File: src/rtl/ahb_cache_arbiter_2m_if.sv
// Signal bundle for the 2:1 AHB-Lite cache arbiter: two upstream master ports and one downstream slave port.
// The slave modport is the arbiter's view; the master modport is the surrounding fabric's view.
interface ahb_cache_arbiter_2m_if #(
    parameter int W_ADDR = 32,
    parameter int W_DATA = 32
);
    // Handshake: an address phase is accepted on a rising edge where htrans[1] && hready are both high;
    // its data phase completes on the first later edge with hready high, and hresp there marks an error.
    logic              src0_hready;
    logic              src0_hready_resp;
    logic              src0_hresp;
    logic [W_ADDR-1:0] src0_haddr;
    logic              src0_hwrite;
    logic [1:0]        src0_htrans;
    logic [2:0]        src0_hsize;
    logic [3:0]        src0_hprot;
    logic              src0_hmastlock;
    logic [W_DATA-1:0] src0_hrdata;

    logic              src1_hready;
    logic              src1_hready_resp;
    logic              src1_hresp;
    logic [W_ADDR-1:0] src1_haddr;
    logic              src1_hwrite;
    logic [1:0]        src1_htrans;
    logic [2:0]        src1_hsize;
    logic [3:0]        src1_hprot;
    logic              src1_hmastlock;
    logic [W_DATA-1:0] src1_hrdata;

    logic              dst_hready;
    logic              dst_hready_resp;
    logic              dst_hresp;
    logic [W_ADDR-1:0] dst_haddr;
    logic              dst_hwrite;
    logic [1:0]        dst_htrans;
    logic [2:0]        dst_hsize;
    logic [2:0]        dst_hburst;
    logic [3:0]        dst_hprot;
    logic              dst_hmastlock;
    logic [W_DATA-1:0] dst_hrdata;

    modport slave (
        input  src0_hready, src0_haddr, src0_hwrite, src0_htrans, src0_hsize, src0_hprot, src0_hmastlock,
        output src0_hready_resp, src0_hresp, src0_hrdata,
        input  src1_hready, src1_haddr, src1_hwrite, src1_htrans, src1_hsize, src1_hprot, src1_hmastlock,
        output src1_hready_resp, src1_hresp, src1_hrdata,
        output dst_hready, dst_haddr, dst_hwrite, dst_htrans, dst_hsize, dst_hburst, dst_hprot, dst_hmastlock,
        input  dst_hready_resp, dst_hresp, dst_hrdata
    );

    modport master (
        output src0_hready, src0_haddr, src0_hwrite, src0_htrans, src0_hsize, src0_hprot, src0_hmastlock,
        input  src0_hready_resp, src0_hresp, src0_hrdata,
        output src1_hready, src1_haddr, src1_hwrite, src1_htrans, src1_hsize, src1_hprot, src1_hmastlock,
        input  src1_hready_resp, src1_hresp, src1_hrdata,
        input  dst_hready, dst_haddr, dst_hwrite, dst_htrans, dst_hsize, dst_hburst, dst_hprot, dst_hmastlock,
        output dst_hready_resp, dst_hresp, dst_hrdata
    );
endinterface

File: src/rtl/ahb_cache_arbiter_2m.sv
// 2:1 AHB-Lite arbiter sharing one read-only cache slave port; losers are parked in a holding buffer.
// Optional master-lock support is enabled by defining CACHE_ARB_HMASTLOCK_EN.
module ahb_cache_arbiter_2m #(
    parameter int W_ADDR = 32,
    parameter int W_DATA = 32
) (
    input logic                 clk,
    input logic                 rst,
    ahb_cache_arbiter_2m_if.slave bus
);
    localparam int W_CTRL = 8; // {hwrite, hsize[2:0], hprot[3:0]}

    logic [1:0]        live;
    logic [1:0]        cand;
    logic [1:0]        elig;
    logic [W_ADDR-1:0] in_addr [2];
    logic [W_CTRL-1:0] in_ctrl [2];

    logic [1:0]        pend_q, pend_d;
    logic [W_ADDR-1:0] hold_addr_q [2];
    logic [W_ADDR-1:0] hold_addr_d [2];
    logic [W_CTRL-1:0] hold_ctrl_q [2];
    logic [W_CTRL-1:0] hold_ctrl_d [2];
    logic              dph_valid_q, dph_valid_d;
    logic              dph_owner_q, dph_owner_d;
    logic              last_grant_q, last_grant_d;

    logic              issue;
    logic              win;
    logic [W_ADDR-1:0] sel_addr;
    logic [W_CTRL-1:0] sel_ctrl;
    logic [1:0]        hready_resp;
    logic [1:0]        hresp;
    logic [W_DATA-1:0] hrdata [2];

    always_comb begin
        live       = {bus.src1_hready && bus.src1_htrans[1], bus.src0_hready && bus.src0_htrans[1]};
        in_addr[0] = bus.src0_haddr;
        in_addr[1] = bus.src1_haddr;
        in_ctrl[0] = {bus.src0_hwrite, bus.src0_hsize, bus.src0_hprot};
        in_ctrl[1] = {bus.src1_hwrite, bus.src1_hsize, bus.src1_hprot};
    end

    // A master's own hready is low while it is parked, so pend and live never coincide per master.
    always_comb begin
        cand     = (pend_q | live) & elig;
        issue    = !rst && bus.dst_hready_resp && (cand != 2'b00);
        win      = (cand == 2'b11) ? ~last_grant_q : cand[1];
        sel_addr = pend_q[win] ? hold_addr_q[win] : in_addr[win];
        sel_ctrl = pend_q[win] ? hold_ctrl_q[win] : in_ctrl[win];
    end

    always_comb begin
        pend_d       = pend_q;
        hold_addr_d  = hold_addr_q;
        hold_ctrl_d  = hold_ctrl_q;
        dph_valid_d  = dph_valid_q;
        dph_owner_d  = dph_owner_q;
        last_grant_d = issue ? win : last_grant_q;
        for (int i = 0; i < 2; i++) begin
            if (issue && (win == 1'(i))) begin
                pend_d[i] = 1'b0;
            end else if (live[i]) begin
                pend_d[i]      = 1'b1;
                hold_addr_d[i] = in_addr[i];
                hold_ctrl_d[i] = in_ctrl[i];
            end
        end
        if (bus.dst_hready_resp) begin
            dph_valid_d = issue;
            dph_owner_d = win;
        end
    end

    always_ff @(posedge clk) begin
        if (rst) begin
            pend_q       <= 2'b00;
            dph_valid_q  <= 1'b0;
            dph_owner_q  <= 1'b0;
            last_grant_q <= 1'b1;
        end else begin
            pend_q       <= pend_d;
            dph_valid_q  <= dph_valid_d;
            dph_owner_q  <= dph_owner_d;
            last_grant_q <= last_grant_d;
        end
    end

    always_ff @(posedge clk) begin
        hold_addr_q <= hold_addr_d;
        hold_ctrl_q <= hold_ctrl_d;
    end

`ifdef CACHE_ARB_HMASTLOCK_EN
    logic [1:0] in_lock;
    logic [1:0] hold_lock_q, hold_lock_d;
    logic       lock_active_q, lock_active_d;
    logic       lock_owner_q, lock_owner_d;
    logic       sel_lock;

    assign elig = {!lock_active_q || lock_owner_q, !lock_active_q || !lock_owner_q};

    always_comb begin
        in_lock       = {bus.src1_hmastlock, bus.src0_hmastlock};
        sel_lock      = pend_q[win] ? hold_lock_q[win] : in_lock[win];
        hold_lock_d   = hold_lock_q;
        lock_active_d = lock_active_q;
        lock_owner_d  = lock_owner_q;
        for (int i = 0; i < 2; i++) begin
            if (live[i] && !(issue && (win == 1'(i)))) hold_lock_d[i] = in_lock[i];
        end
        // The lock is released only by an unlocked transfer from the lock holder itself.
        if (issue) begin
            if (sel_lock) begin
                lock_active_d = 1'b1;
                lock_owner_d  = win;
            end else if (lock_owner_q == win) begin
                lock_active_d = 1'b0;
            end
        end
    end

    always_ff @(posedge clk) begin
        if (rst) begin
            lock_active_q <= 1'b0;
            lock_owner_q  <= 1'b0;
        end else begin
            lock_active_q <= lock_active_d;
            lock_owner_q  <= lock_owner_d;
        end
        hold_lock_q <= hold_lock_d;
    end

    assign bus.dst_hmastlock = issue && sel_lock;
`else
    logic unused_lock;
    assign unused_lock       = bus.src0_hmastlock ^ bus.src1_hmastlock;
    assign elig              = 2'b11;
    assign bus.dst_hmastlock = 1'b0;
`endif

    always_comb begin
        for (int i = 0; i < 2; i++) begin
            hready_resp[i] = pend_q[i] ? 1'b0 :
                             (dph_valid_q && (dph_owner_q == 1'(i))) ? bus.dst_hready_resp : 1'b1;
            hresp[i]       = dph_valid_q && (dph_owner_q == 1'(i)) && bus.dst_hresp;
            hrdata[i]      = (dph_valid_q && (dph_owner_q == 1'(i))) ? bus.dst_hrdata : '0;
        end
    end

    assign bus.src0_hready_resp = hready_resp[0];
    assign bus.src1_hready_resp = hready_resp[1];
    assign bus.src0_hresp       = hresp[0];
    assign bus.src1_hresp       = hresp[1];
    assign bus.src0_hrdata      = hrdata[0];
    assign bus.src1_hrdata      = hrdata[1];

    assign bus.dst_hready = bus.dst_hready_resp;
    assign bus.dst_haddr  = sel_addr;
    assign bus.dst_hwrite = sel_ctrl[7];
    assign bus.dst_hsize  = sel_ctrl[6:4];
    assign bus.dst_hprot  = sel_ctrl[3:0];
    assign bus.dst_hburst = 3'b000;
    assign bus.dst_htrans = issue ? 2'b10 : 2'b00;
endmodule

File: src/flat_wrapper.sv
// flat-port wrapper written by rule: the top's interface ports become plain ports
module ahb_cache_arbiter_2m_flat 
#(
    parameter int W_ADDR = 32,
    parameter int W_DATA = 32
)
  (clk, rst, bus_src0_hready, bus_src0_haddr, bus_src0_hwrite, bus_src0_htrans, bus_src0_hsize, bus_src0_hprot, bus_src0_hmastlock, bus_src0_hready_resp, bus_src0_hresp, bus_src0_hrdata, bus_src1_hready, bus_src1_haddr, bus_src1_hwrite, bus_src1_htrans, bus_src1_hsize, bus_src1_hprot, bus_src1_hmastlock, bus_src1_hready_resp, bus_src1_hresp, bus_src1_hrdata, bus_dst_hready, bus_dst_haddr, bus_dst_hwrite, bus_dst_htrans, bus_dst_hsize, bus_dst_hburst, bus_dst_hprot, bus_dst_hmastlock, bus_dst_hready_resp, bus_dst_hresp, bus_dst_hrdata);
  ahb_cache_arbiter_2m_if #(.W_ADDR(W_ADDR), .W_DATA(W_DATA)) bus_i ();
  input logic clk;
  input logic rst;
  input wire logic [$bits(bus_i.src0_hready)-1:0] bus_src0_hready;
  input wire logic [$bits(bus_i.src0_haddr)-1:0] bus_src0_haddr;
  input wire logic [$bits(bus_i.src0_hwrite)-1:0] bus_src0_hwrite;
  input wire logic [$bits(bus_i.src0_htrans)-1:0] bus_src0_htrans;
  input wire logic [$bits(bus_i.src0_hsize)-1:0] bus_src0_hsize;
  input wire logic [$bits(bus_i.src0_hprot)-1:0] bus_src0_hprot;
  input wire logic [$bits(bus_i.src0_hmastlock)-1:0] bus_src0_hmastlock;
  output wire logic [$bits(bus_i.src0_hready_resp)-1:0] bus_src0_hready_resp;
  output wire logic [$bits(bus_i.src0_hresp)-1:0] bus_src0_hresp;
  output wire logic [$bits(bus_i.src0_hrdata)-1:0] bus_src0_hrdata;
  input wire logic [$bits(bus_i.src1_hready)-1:0] bus_src1_hready;
  input wire logic [$bits(bus_i.src1_haddr)-1:0] bus_src1_haddr;
  input wire logic [$bits(bus_i.src1_hwrite)-1:0] bus_src1_hwrite;
  input wire logic [$bits(bus_i.src1_htrans)-1:0] bus_src1_htrans;
  input wire logic [$bits(bus_i.src1_hsize)-1:0] bus_src1_hsize;
  input wire logic [$bits(bus_i.src1_hprot)-1:0] bus_src1_hprot;
  input wire logic [$bits(bus_i.src1_hmastlock)-1:0] bus_src1_hmastlock;
  output wire logic [$bits(bus_i.src1_hready_resp)-1:0] bus_src1_hready_resp;
  output wire logic [$bits(bus_i.src1_hresp)-1:0] bus_src1_hresp;
  output wire logic [$bits(bus_i.src1_hrdata)-1:0] bus_src1_hrdata;
  output wire logic [$bits(bus_i.dst_hready)-1:0] bus_dst_hready;
  output wire logic [$bits(bus_i.dst_haddr)-1:0] bus_dst_haddr;
  output wire logic [$bits(bus_i.dst_hwrite)-1:0] bus_dst_hwrite;
  output wire logic [$bits(bus_i.dst_htrans)-1:0] bus_dst_htrans;
  output wire logic [$bits(bus_i.dst_hsize)-1:0] bus_dst_hsize;
  output wire logic [$bits(bus_i.dst_hburst)-1:0] bus_dst_hburst;
  output wire logic [$bits(bus_i.dst_hprot)-1:0] bus_dst_hprot;
  output wire logic [$bits(bus_i.dst_hmastlock)-1:0] bus_dst_hmastlock;
  input wire logic [$bits(bus_i.dst_hready_resp)-1:0] bus_dst_hready_resp;
  input wire logic [$bits(bus_i.dst_hresp)-1:0] bus_dst_hresp;
  input wire logic [$bits(bus_i.dst_hrdata)-1:0] bus_dst_hrdata;
  assign bus_i.src0_hready = bus_src0_hready;
  assign bus_i.src0_haddr = bus_src0_haddr;
  assign bus_i.src0_hwrite = bus_src0_hwrite;
  assign bus_i.src0_htrans = bus_src0_htrans;
  assign bus_i.src0_hsize = bus_src0_hsize;
  assign bus_i.src0_hprot = bus_src0_hprot;
  assign bus_i.src0_hmastlock = bus_src0_hmastlock;
  assign bus_src0_hready_resp = bus_i.src0_hready_resp;
  assign bus_src0_hresp = bus_i.src0_hresp;
  assign bus_src0_hrdata = bus_i.src0_hrdata;
  assign bus_i.src1_hready = bus_src1_hready;
  assign bus_i.src1_haddr = bus_src1_haddr;
  assign bus_i.src1_hwrite = bus_src1_hwrite;
  assign bus_i.src1_htrans = bus_src1_htrans;
  assign bus_i.src1_hsize = bus_src1_hsize;
  assign bus_i.src1_hprot = bus_src1_hprot;
  assign bus_i.src1_hmastlock = bus_src1_hmastlock;
  assign bus_src1_hready_resp = bus_i.src1_hready_resp;
  assign bus_src1_hresp = bus_i.src1_hresp;
  assign bus_src1_hrdata = bus_i.src1_hrdata;
  assign bus_dst_hready = bus_i.dst_hready;
  assign bus_dst_haddr = bus_i.dst_haddr;
  assign bus_dst_hwrite = bus_i.dst_hwrite;
  assign bus_dst_htrans = bus_i.dst_htrans;
  assign bus_dst_hsize = bus_i.dst_hsize;
  assign bus_dst_hburst = bus_i.dst_hburst;
  assign bus_dst_hprot = bus_i.dst_hprot;
  assign bus_dst_hmastlock = bus_i.dst_hmastlock;
  assign bus_i.dst_hready_resp = bus_dst_hready_resp;
  assign bus_i.dst_hresp = bus_dst_hresp;
  assign bus_i.dst_hrdata = bus_dst_hrdata;
  ahb_cache_arbiter_2m #(.W_ADDR(W_ADDR), .W_DATA(W_DATA)) u_core (.clk(clk), .rst(rst), .bus(bus_i));
endmodule
File: config.mk
export PLATFORM = ihp-sg13g2
export DESIGN_NAME = ahb_cache_arbiter_2m_flat
export DESIGN_NICKNAME = d
export VERILOG_FILES = /design/src/rtl/ahb_cache_arbiter_2m_if.sv /design/src/rtl/ahb_cache_arbiter_2m.sv /design/src/flat_wrapper.sv
export SDC_FILE = /design/constraint.sdc
export NUM_CORES = 1
export LEC_CHECK = 0
export ABC_AREA = 1
export ABC_CLOCK_PERIOD_IN_PS = 2300
export BUFFER_PORTS_ARGS = -buffer_cell sg13g2_buf_2
export CAP_MARGIN = 25
export CORE_MARGIN = 24
export CORE_UTILIZATION = 32
export DETAILED_ROUTE_END_ITERATION = 12
export GPL_TIMING_DRIVEN = 0
export PLACE_DENSITY = 0.54
export SLEW_MARGIN = 20
export SYNTH_ARGS = -nofsm -noshare
export SYNTH_HDL_FRONTEND = slang
export SYNTH_SLANG_ARGS = --single-unit
export TNS_END_PERCENT = 10
File: constraint.sdc
create_clock -name clk -period 2.3 [get_ports clk]
set_clock_uncertainty 0.15 [all_clocks]
set_input_delay 0.69 -clock clk [delete_from_list [all_inputs] [get_ports clk]]
set_output_delay 0.69 -clock clk [all_outputs]
set_load 0.02 [all_outputs]
# --- Yosys cells after proc, flatten, opt, wreduce, memory -nomap -nowiden ---
# Index checks and enable logic that the tools add are counted.
classes:
  addsub: 0
  mul: 0
  div: 0
  n_lt_le_gt_ge: 2
  eq_ne: 1
  n_shift: 0
  n_mux: 24
  bitwise_logic: 7
  n_reduce_logical: 16
op_table:
  columns: ["operator", "count"]
  rows:
  - ["$mux 32", 9]
  - ["$mux 8", 7]
  - ["$logic_and 1x1->1", 10]
  - ["$mux 1", 7]
  - ["$not 1->1", 5]
  - ["$reduce_and 2->1", 2]
  - ["$reduce_or 2->1", 2]
  - ["$eq 2x2->1 const B", 1]
  - ["$ge 2x2->1 const B", 1]
  - ["$lt 1x2->1 const B", 1]
  - ["$mux 2", 1]
  - ["$not 1->2", 1]
  - ["$or 2x2->2", 1]
  - ["$reduce_bool 2->1", 1]
  - ["$logic_not 1->1", 1]
totals:
  reg_bits: 85
  latchBits: 0
  mem_bits_rw: 0
  mem_bits_ro: 0
  in_bits: 124
  output_inout_bits: 115
  memories: 0

# --- Logic depth before layout (Yosys ltp) ---
# Gate-level depths: netlist of run 1.
depth:
  ltp_word: 9
  depth_mapped: 11

# --- Worst setup path after synthesis of run 1 ---
# OpenSTA, ideal clock, no wires.
synth_path:
  path_kind: "input -> output"
  startpoint: "input bus_src1_htrans[1]"
  endpoint: "output bus_dst_haddr[0]"
  t_arrival_ps: 1411
  required_time_ps: 1460
  setup_slack_ps: 49
  path_stages: 9
  cell_sequence: "nand2_1 nand2_2 a21oi_1 inv_2 nand2_1 buf_8 buf_4 o21ai_1 nand2_1"
synth_via:
  elab_chain_len: 9
synth_rtl:
  columns: ["element", "line", "rtl"]
  rows:
  - ["start, declared", "flat_wrapper.sv:24", "input wire logic [$bits(bus_i.src1_htrans)-1:0] bus_src1_htrans;"]
  - ["$logic_and 1x1->1 (*)", "ahb_cache_arbiter_2m.sv:37", "live = {bus.src1_hready && bus.src1_htrans[1], bus.src0_hready && bus.src0_htrans[1]};"]
  - ["$or 2x2->2 (*)", "ahb_cache_arbiter_2m.sv:46", "cand = (pend_q | live) & elig;"]
  - ["$eq 2x2->1", "ahb_cache_arbiter_2m.sv:48", "win = (cand == 2'b11) ? ~last_grant_q : cand[1];"]
  - ["$mux 1 (*)", "ahb_cache_arbiter_2m.sv:48", null]
  - ["$not 1->2 (implied by the code)", "ahb_cache_arbiter_2m.sv:49", "sel_addr = pend_q[win] ? hold_addr_q[win] : in_addr[win];"]
  - ["$mux 32 (implied by the code) (3 in series)", "ahb_cache_arbiter_2m.sv:49", null]
  - ["$mux 32 (*)", "ahb_cache_arbiter_2m.sv:49", null]
  - ["end, declared", "flat_wrapper.sv:32", "output wire logic [$bits(bus_i.dst_haddr)-1:0] bus_dst_haddr;"]
# Mark *: on every way between the ends. The rest lies on a longest branch, timed or not. The select of a mux whose other input is x is not followed.

# --- Final worst setup path of run 1 ---
layout_path:
  startpoint: "input bus_src0_htrans[1]"
  endpoint: "output bus_dst_haddr[21]"
layout_via:
  elab_chain_len: 9
layout_rtl:
  columns: ["element", "line", "rtl"]
  rows:
  - ["start, declared", "flat_wrapper.sv:14", "input wire logic [$bits(bus_i.src0_htrans)-1:0] bus_src0_htrans;"]
  - ["$logic_and 1x1->1 (*)", "ahb_cache_arbiter_2m.sv:37", null]
  - ["$or 2x2->2 (*)", "ahb_cache_arbiter_2m.sv:46", null]
  - ["$eq 2x2->1 (*)", "ahb_cache_arbiter_2m.sv:48", null]
  - ["$mux 1 (*)", "ahb_cache_arbiter_2m.sv:48", null]
  - ["$not 1->2 (implied by the code)", "ahb_cache_arbiter_2m.sv:49", null]
  - ["$mux 32 (implied by the code) (3 in series)", "ahb_cache_arbiter_2m.sv:49", null]
  - ["$mux 32 (*)", "ahb_cache_arbiter_2m.sv:49", null]
# Marked as above.

==> impl_metrics.py, run 1 <==
metrics = {
    "sta": {
        "timing.final.ws_setup_ns": -0.243,
        "drv_fanout": 1,
        "setup_viol": 41,
        "max-slew-margin-rel_pct": 90.3,
        "hold_viol_final": 0,
        "worst_pin_slew_ns": 0.242,
        "fmaxAchievable_mhz": 393,
        "post-route-min-period_ns": 2.54,
        "whs_ns": 0.133,
        "rsz0062_at_grt": "yes",
        "finalMaxSlewViolations": 0,
        "min_period_over_period_pct": 111,
    },
    "drt": {
        "drcViolationCount": 0,
        "ant_nets": 0,
        "wl_per_cell_microns": 27.1,
        "first_pass_iters": 4,
        "drt-initial-drc-count": 293,
        "via_per_inst": 5.03,
        "drt_wl_total_microns": 35700,
        "num_vias": 6632,
    },
    "layout": {
        "drive_gt1_share_pct": 39.1,
        "design_area_sq_mm": 0.0161,
        "n_antenna_cell": 0,
        "fillCellCount": 2121,
        "area_growth_syn_to_layout_pct": 44.3,
        "fin_nets": 1433,
        "instances_no_fill": 1318,
    },
    "placed_design": {
        "placed_cells": 1271,
        "port_buffers": 229,
        "gp_congestion": 0.674,
        "placed_area_sq_mm": 0.0143,
        "dpl.hpwl_microns": 29600,
    },
    "cts": {
        "clk_latency_ns": 0.30,
        "cts_root_buffer": "buf_8",
        "cts_tree": "built",
        "cts-buffers-inserted": 17,
        "clk_pin_slew_ns": 0.03,
        "cts_hold_buffers": 0,
        "cts_max_level": 4,
        "clk_path_buf_depth": 2,
        "clock_sinks": 85,
    },
    "synth": {
        "ys_ff_latch": 85,
        "ys_warn_count": 1,
        "yosys.cell_count.top_type": "nand2_2",
        "avgSynthCellArea_sq_um": 12.5,
        "synth.top_cell.area_share_pct": 37.3,
        "syn_area_sq_mm": 0.0112,
        "synth-seq-area-share_pct": 37.3,
        "synth_area_leaders": "dfrbpq_1 37%, nand2_2 16%, nand3_1 13%, inv_1 7.8%, nand2_1 5.6%",
        "synth_common_cells": "168 x nand2_2, 161 x nand3_1, 160 x inv_1",
        "synth_cells": 895,
        "synth_cell_types": 20,
        "synth_flop_cell": "dfrbpq_1",
        "synth_area_leader_cell": "dfrbpq_1",
    },
    "critical_path": {
        "end_kind": "output pin",
        "path_cells": "buf_16, nand2_2, nand2_2, nand2_2, nand2_2, nand2_2, buf_8, buf_4, buf_8, o21ai_1, nand2_2, buf_8",
        "critical_path_class": "in -> out",
        "worst_path_max_delay_cell": "o21ai_1",
        "crit_fanout": 8,
        "crit_buf_inv": 5,
        "crit_family": "buffers and inverters",
        "cp-start-kind": "input pin",
        "cpPeakStageDelay_ns": 0.13,
        "crit_top_cell": "nand2_2",
        "cp.arrival_ns": 1.70,
        "cp.required_ns": 1.46,
    },
    "grt": {
        "grt.total_usage_pct": 8.47,
        "grt-ovfl-total": 0,
        "grt_pass1_wl_microns": 51100,
        "antenna_found_initial": 0,
        "grt_pass1_vias": 6822,
        "grt_max_degree": 17,
    },
    "power_and_ir_drop": {
        "p_leak_uw": 1.22,
        "vdd_drop_max_mv": 16.6,
        "powerDensity_mw_per_mm2": 322,
    },
    "die": {
        "initial_core_util_pct": 32.9,
        "core_area_sq_mm": 0.0339,
        "dieArea_sq_mm": 0.0551,
        "chipHeight_microns": 235,
        "die_w_microns": 235,
        "io_pins": 239,
        "core.rowCount": 48,
        "tap_cells": 0,
    },
    "outcome": {
        "outcome": "complete, but fails checks",
        "violations": "max-fanout violations, negative setup slack",
    },
    "hold_path": {
        "min_path_type": "reg -> reg",
    },
    "run": {
        "cap_violations": 0,
    },
}
## area by class of cell
cell class | count | area (sq um) | share of cell area, %
Buffer | 71 | 949 | 5.89
Clock buffer | 17 | 749 | 4.65
Clock inverter | 11 | 59.9 | 0.372
Inverter | 163 | 896 | 5.57
Multi-Input combinational cell | 574 | 5320 | 33.0
Sequential cell | 85 | 4160 | 25.9
Tie cell | 90 | 653 | 4.06
Timing Repair Buffer | 307 | 3310 | 20.6
## final timing paths
kind / cells past startpoint / slack, ns / start / end
worst max-delay path: 12 / -0.24 / bus_src0_htrans[1] / bus_dst_haddr[21]
worst min-delay path: 2 / 0.13 / u_core.hold_addr_q[54]$_DFFE_PP_ / u_core.hold_addr_q[54]$_DFFE_PP_
worst max register to register: 19 / 0.35 / u_core.pend_q[0]$_SDFFE_PP0P_ / u_core.hold_addr_q[36]$_DFFE_PP_
worst min register to register: 2 / 0.13 / u_core.hold_addr_q[54]$_DFFE_PP_ / u_core.hold_addr_q[54]$_DFFE_PP_
## placed cells by master (no fill, tap or decap)
cell type / n
inv_1: 171
a21oi_2: 2
o21ai_1: 42
nand2_1: 73
tiehi: 85
buf_2: 249
nor3_2: 1
nor2_2: 1
nand2b_2: 1
buf_8: 40
nand2_2: 181
buf_16: 25
inv_2: 2
inv_4: 1
buf_4: 12
dfrbpq_1: 85
and3_1: 2
a21oi_1: 43
buf_1: 69
tielo: 5
nor2_1: 66
nand3_1: 161
nor2b_1: 1
## layer usage
| metal | routed length [microns] | vias to the layer above | global-route usage (%) |
|---|---|---|---|
| Metal1 | - | 3564 | - |
| Metal2 | 18900 | 2932 | 20.8 |
| Metal3 | 15900 | 136 | 13.7 |
| Metal4 | 822 | 0 | 0.0874 |
| Metal5 | 0 | - | 0 |
## repair_timing
item                       CTS  global route
setup endpoints to repair   40           106
setup buffers               13             7
pin swaps                   27            20
gates cloned                 0             0
resized for setup           97            36
## worst min-delay path: stages, from the launching register on
cell,delay (ns)
dfrbpq_1,0.18
nand2_2,0.04
nand2_2,0.03
## sequential cells by signal, indices dropped and copies added (netlist names)
signal / count
u_core.last_grant_q: 1
u_core.hold_ctrl_q: 16
u_core.hold_addr_q: 64
u_core.pend_q: 2
u_core.dph_owner_q: 1
u_core.dph_valid_q: 1
## where the power goes
| part | total [uW] | switching [uW] | internal, uW |
|---|---|---|---|
| Sequential | 2340 | 84.2 | 2250 |
| Combinational | 1280 | 693 | 588 |
| Clock | 1560 | 509 | 1060 |
| Total | 5180 | 1290 | 3900 |
## metrics by stage
stage                     setup TNS (ns)  power, uW  setup WS (ns)  util, %
after floorplan                        0       3020         0.0488        -
after global placement            -12.61       3410         -0.401     40.9
after detailed placement          -20.36       3470         -0.610     42.2
after CTS                          -8.13       5180         -0.264     46.6
after global routing              -11.14       5410         -0.320     47.5
final                              -7.35       5180         -0.243     47.5
## logic make-up after synthesis
kind of cell / Yosys count / synth area share (%)
AOI/OAI and AO/OA: 87 / 7.07
DFF: 85 / 37.3
other: 2 / 0.130
buffers and inverters: 234 / 15.4
and+or+nand+nor: 487 / 40.1
Note: power is estimated with default switching activity, not from simulation.
==> run 2: changes to the inputs <==
ABC_CLOCK_PERIOD_IN_PS = 3120   (was 2300)
clock period = 3.12 ns   (was 2.3 ns; I/O delays follow)
==> impl_metrics.py, run 2 (synthesized netlist as in run 1, its figures left out) <==
metrics = {
    "die": {
        "core.rowCount": 48,
        "core_area_sq_mm": 0.0339,
        "io_pins": 239,
        "tap_cells": 0,
        "die_w_microns": 235,
        "chipHeight_microns": 235,
        "initial_core_util_pct": 32.9,
        "dieArea_sq_mm": 0.0551,
    },
    "sta": {
        "fmaxAchievable_mhz": 327,
        "drv_fanout": 1,
        "max-slew-margin-rel_pct": 87.2,
        "rsz0062_at_grt": "yes",
        "finalMaxSlewViolations": 0,
        "post-route-min-period_ns": 3.06,
        "finalSetupTns_ns": 0,
        "setup_viol": 0,
        "worst_pin_slew_ns": 0.320,
        "timing.final.ws_setup_ns": 0.0581,
        "hold_viol_final": 0,
        "min_period_over_period_pct": 98.1,
    },
    "critical_path": {
        "crit_fanout": 8,
        "cp.required_ns": 2.03,
        "cp-start-kind": "input pin",
        "cp.arrival_ns": 1.98,
        "end_kind": "output pin",
        "critical_path_class": "in -> out",
    },
    "grt": {
        "antenna_found_initial": 0,
        "grt.total_usage_pct": 8.37,
        "grt.busiest_layer": "Metal2",
        "grt_pass1_wl_microns": 50500,
        "use_metal3_pct": 13.7,
        "grt_max_degree": 17,
        "grt_pass1_vias": 6773,
        "grt.metal2_usage_pct": 20.5,
        "use_metal4_pct": 0.0874,
        "grt-ovfl-total": 0,
    },
    "layout": {
        "final-seq-area_sq_mm": 0.00416,
        "area_growth_syn_to_layout_pct": 38.5,
        "multi_input_area_sq_mm": 0.00529,
        "fillCellCount": 2178,
        "final_common_cell": "buf_2",
        "largest_register_ffs": 64,
        "instances_no_fill": 1304,
        "layout_common_cells": "248 x buf_2, 174 x nand2_2, 171 x inv_1",
        "n_antenna_cell": 0,
        "regMostFlops": "u_core.hold_addr_q",
        "fin_nets": 1419,
        "reg_top3": "u_core.hold_addr_q (64), u_core.hold_ctrl_q (16), u_core.pend_q (2)",
        "drive_gt1_share_pct": 37.6,
    },
    "power_and_ir_drop": {
        "p_sw_uw": 930,
        "powerDensity_mw_per_mm2": 242,
        "p_leak_uw": 1.24,
        "power_frac_comb_pct": 23.0,
        "seqPwrFrac_pct": 46.1,
        "vdd_drop_max_mv": 12.2,
        "p_int_uw": 2800,
        "switching_share_pct": 24.9,
        "p_clk_share_pct": 30.9,
    },
    "drt": {
        "num_vias": 6564,
        "drcViolationCount": 0,
        "ant_nets": 0,
        "drt-initial-drc-count": 255,
        "wl_per_cell_microns": 27.1,
        "drt_wl_total_microns": 35300,
        "via_per_inst": 5.03,
        "first_pass_iters": 4,
    },
    "cts": {
        "clock_sinks": 85,
        "clk_path_buf_depth": 2,
        "cts_max_level": 4,
        "cts-buffers-inserted": 17,
        "cts_root_buffer": "buf_8",
        "cts_hold_buffers": 0,
        "cts_tree": "built",
        "clk_latency_ns": 0.30,
        "clk_pin_slew_ns": 0.03,
    },
    "outcome": {
        "violations": "max-fanout violations",
        "outcome": "complete, but fails checks",
    },
    "run": {
        "cap_violations": 0,
    },
    "placed_design": {
        "dpl.hpwl_microns": 29600,
        "placed_cells": 1271,
        "post-place-ws_ns": -0.282,
        "port_buffers": 229,
        "gp_congestion": 0.674,
    },
    "hold_path": {
        "min_path_type": "reg -> reg",
    },
}
[run 2: changes by cell type in the layout (fill, tap and decap cells not counted)]
cell,change
inv_2,+1
buf_2,-1
buf_16,-9
buf_4,+6
nand2_1,+7
inv_4,-1
a21oi_2,-1
nand2_2,-7
buf_1,+3
a21oi_1,+1
buf_8,-13
[run 2: cell type report]
class / count / area share [%]
Buffer: 71 / 5.53
Clock buffer: 17 / 4.85
Clock inverter: 11 / 0.388
Inverter: 163 / 5.78
Multi-Input combinational cell: 574 / 34.2
Sequential cell: 85 / 26.9
Tie cell: 90 / 4.23
Timing Repair Buffer: 293 / 18.1
[run 2: metrics by stage]
stage / instance area (sq um) / hold WS, ns / total power [uW] / util (%)
after detailed placement: 14300 / 0.127 / 2550 / 42.2
after global routing: 15500 / 0.143 / 3900 / 45.6
after floorplan: 11800 / 0.119 / 2220 / -
after global placement: 13900 / 0.125 / 2520 / 40.9
final: 15500 / 0.133 / 3730 / 45.6
after CTS: 15300 / 0.135 / 3740 / 45.1
[run 2: final timing paths]
path	startpoint	to	slack, ns	depth (start not counted)
setup / recovery	bus_src0_htrans[1]	bus_dst_haddr[26]	0.06	12
hold / removal	u_core.hold_addr_q[54]$_DFFE_PP_	u_core.hold_addr_q[54]$_DFFE_PP_	0.13	2
setup reg to reg	u_core.pend_q[1]$_SDFFE_PP0P_	u_core.hold_addr_q[49]$_DFFE_PP_	1.34	13
hold reg to reg	u_core.hold_addr_q[54]$_DFFE_PP_	u_core.hold_addr_q[54]$_DFFE_PP_	0.13	2
[run 2: metal layers]
metal	vias to the layer above	wire length [microns]
Metal4	6	1110
Metal1	3535	-
Metal3	129	15900
Metal2	2894	18300
Metal5	-	39
[run 2: critical path: stages]
cell and delay [ns]:
buf_2 0.06, nand2_2 0.07, nand2_2 0.04, nand2_2 0.06
nand2_2 0.04, buf_4 0.09, buf_4 0.12, buf_1 0.13
buf_4 0.14, nand3_1 0.12, nand2_1 0.05, buf_2 0.10
[run 2: power groups by stage]
stage	clock [uW]	sequential, uW	combinational, uW
6_report	1150	1720	859
5_1_grt	1220	1730	951
3_5_place_dp	0	1730	820
4_1_cts	1180	1720	842
2_1_floorplan	0	1720	501
3_3_place_gp	0	1730	786
[run 2: what timing repair did]
| item | CTS | global route |
|---|---|---|
| setup buffers | 5 | 0 |
| resized for setup | 39 | 32 |
| cloned | 0 | 0 |
| pin swaps | 9 | 7 |
| endpoints found under the setup margin | 39 | 38 |
==> run 3: changes to the inputs <==
ABC_AREA = 0   (was 1)
CTS_CLUSTER_SIZE = 6   (was unset)
PLACE_DENSITY = 0.56   (was 0.54)
RECOVER_POWER = 25   (was unset)
==> impl_metrics.py, run 3 <==
metrics = {
    "drt": {
        "num_vias": 4937,
        "first_pass_iters": 4,
        "via_per_inst": 5.37,
        "drt_wl_total_microns": 28100,
        "drcViolationCount": 0,
        "drt-initial-drc-count": 203,
        "ant_nets": 0,
        "wl_per_cell_microns": 30.5,
    },
    "sta": {
        "timing.final.ws_setup_ns": 0.0856,
        "worst_pin_slew_ns": 0.292,
        "min_period_over_period_pct": 97.3,
        "post-route-min-period_ns": 3.03,
        "max-slew-margin-rel_pct": 88.3,
        "hold_viol_final": 0,
        "rsz0062_at_grt": "yes",
        "finalMaxSlewViolations": 0,
        "fmaxAchievable_mhz": 330,
        "setup_viol": 0,
        "drv_fanout": 1,
    },
    "die": {
        "tap_cells": 0,
        "dieArea_sq_mm": 0.0479,
        "die_w_microns": 219,
        "io_pins": 239,
        "core_area_sq_mm": 0.0283,
        "initial_core_util_pct": 32.9,
        "chipHeight_microns": 219,
        "core.rowCount": 44,
    },
    "cts": {
        "clock_sinks": 85,
        "cts-buffers-inserted": 17,
        "clk_path_buf_depth": 2,
        "clk_latency_ns": 0.29,
        "cts_max_level": 4,
        "cts_tree": "built",
        "clk_pin_slew_ns": 0.03,
        "cts_hold_buffers": 0,
        "cts_root_buffer": "buf_8",
        "post-cts-setup-buffers": 0,
        "cts_resized": 2,
    },
    "layout": {
        "largest_register_ffs": 64,
        "regMostFlops": "u_core.hold_addr_q",
        "area_growth_syn_to_layout_pct": 41.4,
        "instances_no_fill": 920,
        "layout_common_cells": "249 x buf_2, 85 x dfrbpq_1, 85 x tiehi",
        "fin_nets": 1035,
        "drive_gt1_share_pct": 32.0,
        "n_antenna_cell": 0,
        "postLayoutCoreUtil_pct": 46.6,
        "reg_top3": "u_core.hold_addr_q (64), u_core.hold_ctrl_q (16), u_core.pend_q (2)",
        "final_common_cell": "buf_2",
    },
    "synth": {
        "ys_ff_latch": 85,
        "synth_area_leaders": "dfrbpq_1 45%, mux2_1 16%, and2_1 6.6%, a21oi_1 4.9%, a22oi_1 4.8%",
        "avgSynthCellArea_sq_um": 17.6,
        "ys_warn_count": 1,
        "synth-seq-area-share_pct": 44.6,
        "synth_cell_types": 25,
        "yosys.cell_count.top_type": "dfrbpq_1",
        "synth_flop_cell": "dfrbpq_1",
        "synth.top_cell.area_share_pct": 44.6,
        "synth_cells": 532,
        "syn_area_sq_mm": 0.00934,
        "synth_common_cells": "85 x dfrbpq_1, 80 x mux2_1, 68 x and2_1",
        "synth_area_leader_cell": "dfrbpq_1",
    },
    "critical_path": {
        "end_kind": "output pin",
        "crit_fanout": 8,
        "rr_endpoint": "u_core.hold_addr_q[55]$_DFFE_PP_",
        "rr_startpoint": "u_core.pend_q[1]$_SDFFE_PP0P_",
        "cp.arrival_ns": 1.95,
        "critical_path_class": "in -> out",
        "cp-start-kind": "input pin",
        "rr_worst_depth": 9,
        "reg2reg_slack_ns": 1.36,
        "cp.required_ns": 2.03,
    },
    "placed_design": {
        "gp_congestion": 0.643,
        "dpl.hpwl_microns": 23100,
        "placed_cells": 892,
        "port_buffers": 229,
        "post-place-ws_ns": -0.0513,
    },
    "power_and_ir_drop": {
        "vdd_drop_max_mv": 3.51,
        "finalPower_uw": 3470,
        "powerDensity_mw_per_mm2": 263,
        "p_leak_uw": 1.03,
    },
    "hold_path": {
        "hp-start": "u_core.hold_addr_q[18]$_DFFE_PP_",
        "worstHoldEndpoint": "u_core.hold_addr_q[18]$_DFFE_PP_",
        "min_path_type": "reg -> reg",
        "hold-path-cell-count": 1,
    },
    "grt": {
        "antenna_found_initial": 0,
        "grt-ovfl-total": 0,
        "grt_pass1_wl_microns": 39400,
        "grt_max_degree": 17,
        "grt_pass1_vias": 5126,
        "grt.total_usage_pct": 7.58,
    },
    "outcome": {
        "violations": "max-fanout violations",
        "outcome": "complete, but fails checks",
    },
    "run": {
        "cap_violations": 0,
    },
}
==> run 3: cell families after synthesis <==
logic type      synth area share [%]
simple gates                    15.7
compound gates                  14.5
flops                           44.6
mux                             15.5
buf+inv                         9.48
other cells                    0.155
==> run 3: how the worst max path moves through the flow <==
stage	cells past startpoint	to	start	slack, ns
floorplan	6	bus_dst_haddr[0]	bus_src0_htrans[1]	0.46
global placement	6	bus_dst_haddr[27]	bus_src0_htrans[1]	0.15
CTS	9	bus_dst_haddr[27]	bus_src0_htrans[1]	0.004
global route	9	bus_dst_haddr[30]	bus_src0_htrans[1]	-0.02
detailed placement	9	bus_dst_haddr[30]	bus_src0_htrans[1]	-0.05
finish	9	bus_dst_haddr[30]	bus_src0_htrans[1]	0.09
==> run 3: routing by layer <==
layer   routed length [microns]  vias up  track usage [%]
Metal1                        -     2616                -
Metal2                    13500     2215             17.0
Metal3                    14000      102             13.6
Metal4                      546        4                0
Metal5                       23        -                0
==> run 3: power breakdown <==
| group | switching [uW] | total (uW) | internal, uW |
|---|---|---|---|
| Clock | 372 | 1150 | 778 |
| Sequential | 55.4 | 1740 | 1690 |
| Combinational | 277 | 583 | 306 |
==> run 3: through the flow <==
| step | instance area, sq um | TNS, ns | hold WS, ns |
|---|---|---|---|
| after floorplan | 9980 | 0 | 0.139 |
| after global placement | 12100 | 0 | 0.155 |
| after detailed placement | 12400 | -0.0815 | 0.158 |
| after CTS | 13200 | 0 | 0.167 |
| after global routing | 13200 | -0.0277 | 0.173 |
| final | 13200 | 0 | 0.163 |
==> run 3: layout make-up <==
type / instances / area [sq um]
repair buffers: 272 / 2410
fillers: 1756 / 15100
inverters: 5 / 27.2
tie cells: 90 / 653
plain buffers: 59 / 864
clock inverters: 11 / 59.9
clock buffers: 17 / 749
flip-flops and latches: 85 / 4160
multi-input cells: 381 / 4280
==> run 3: worst max-delay path: stages <==
cell     delay, ns
buf_2         0.07
a21o_1        0.15
a21oi_1       0.10
buf_4         0.14
buf_4         0.11
buf_2         0.13
a21oi_1       0.06
a22oi_1       0.13
buf_2         0.13
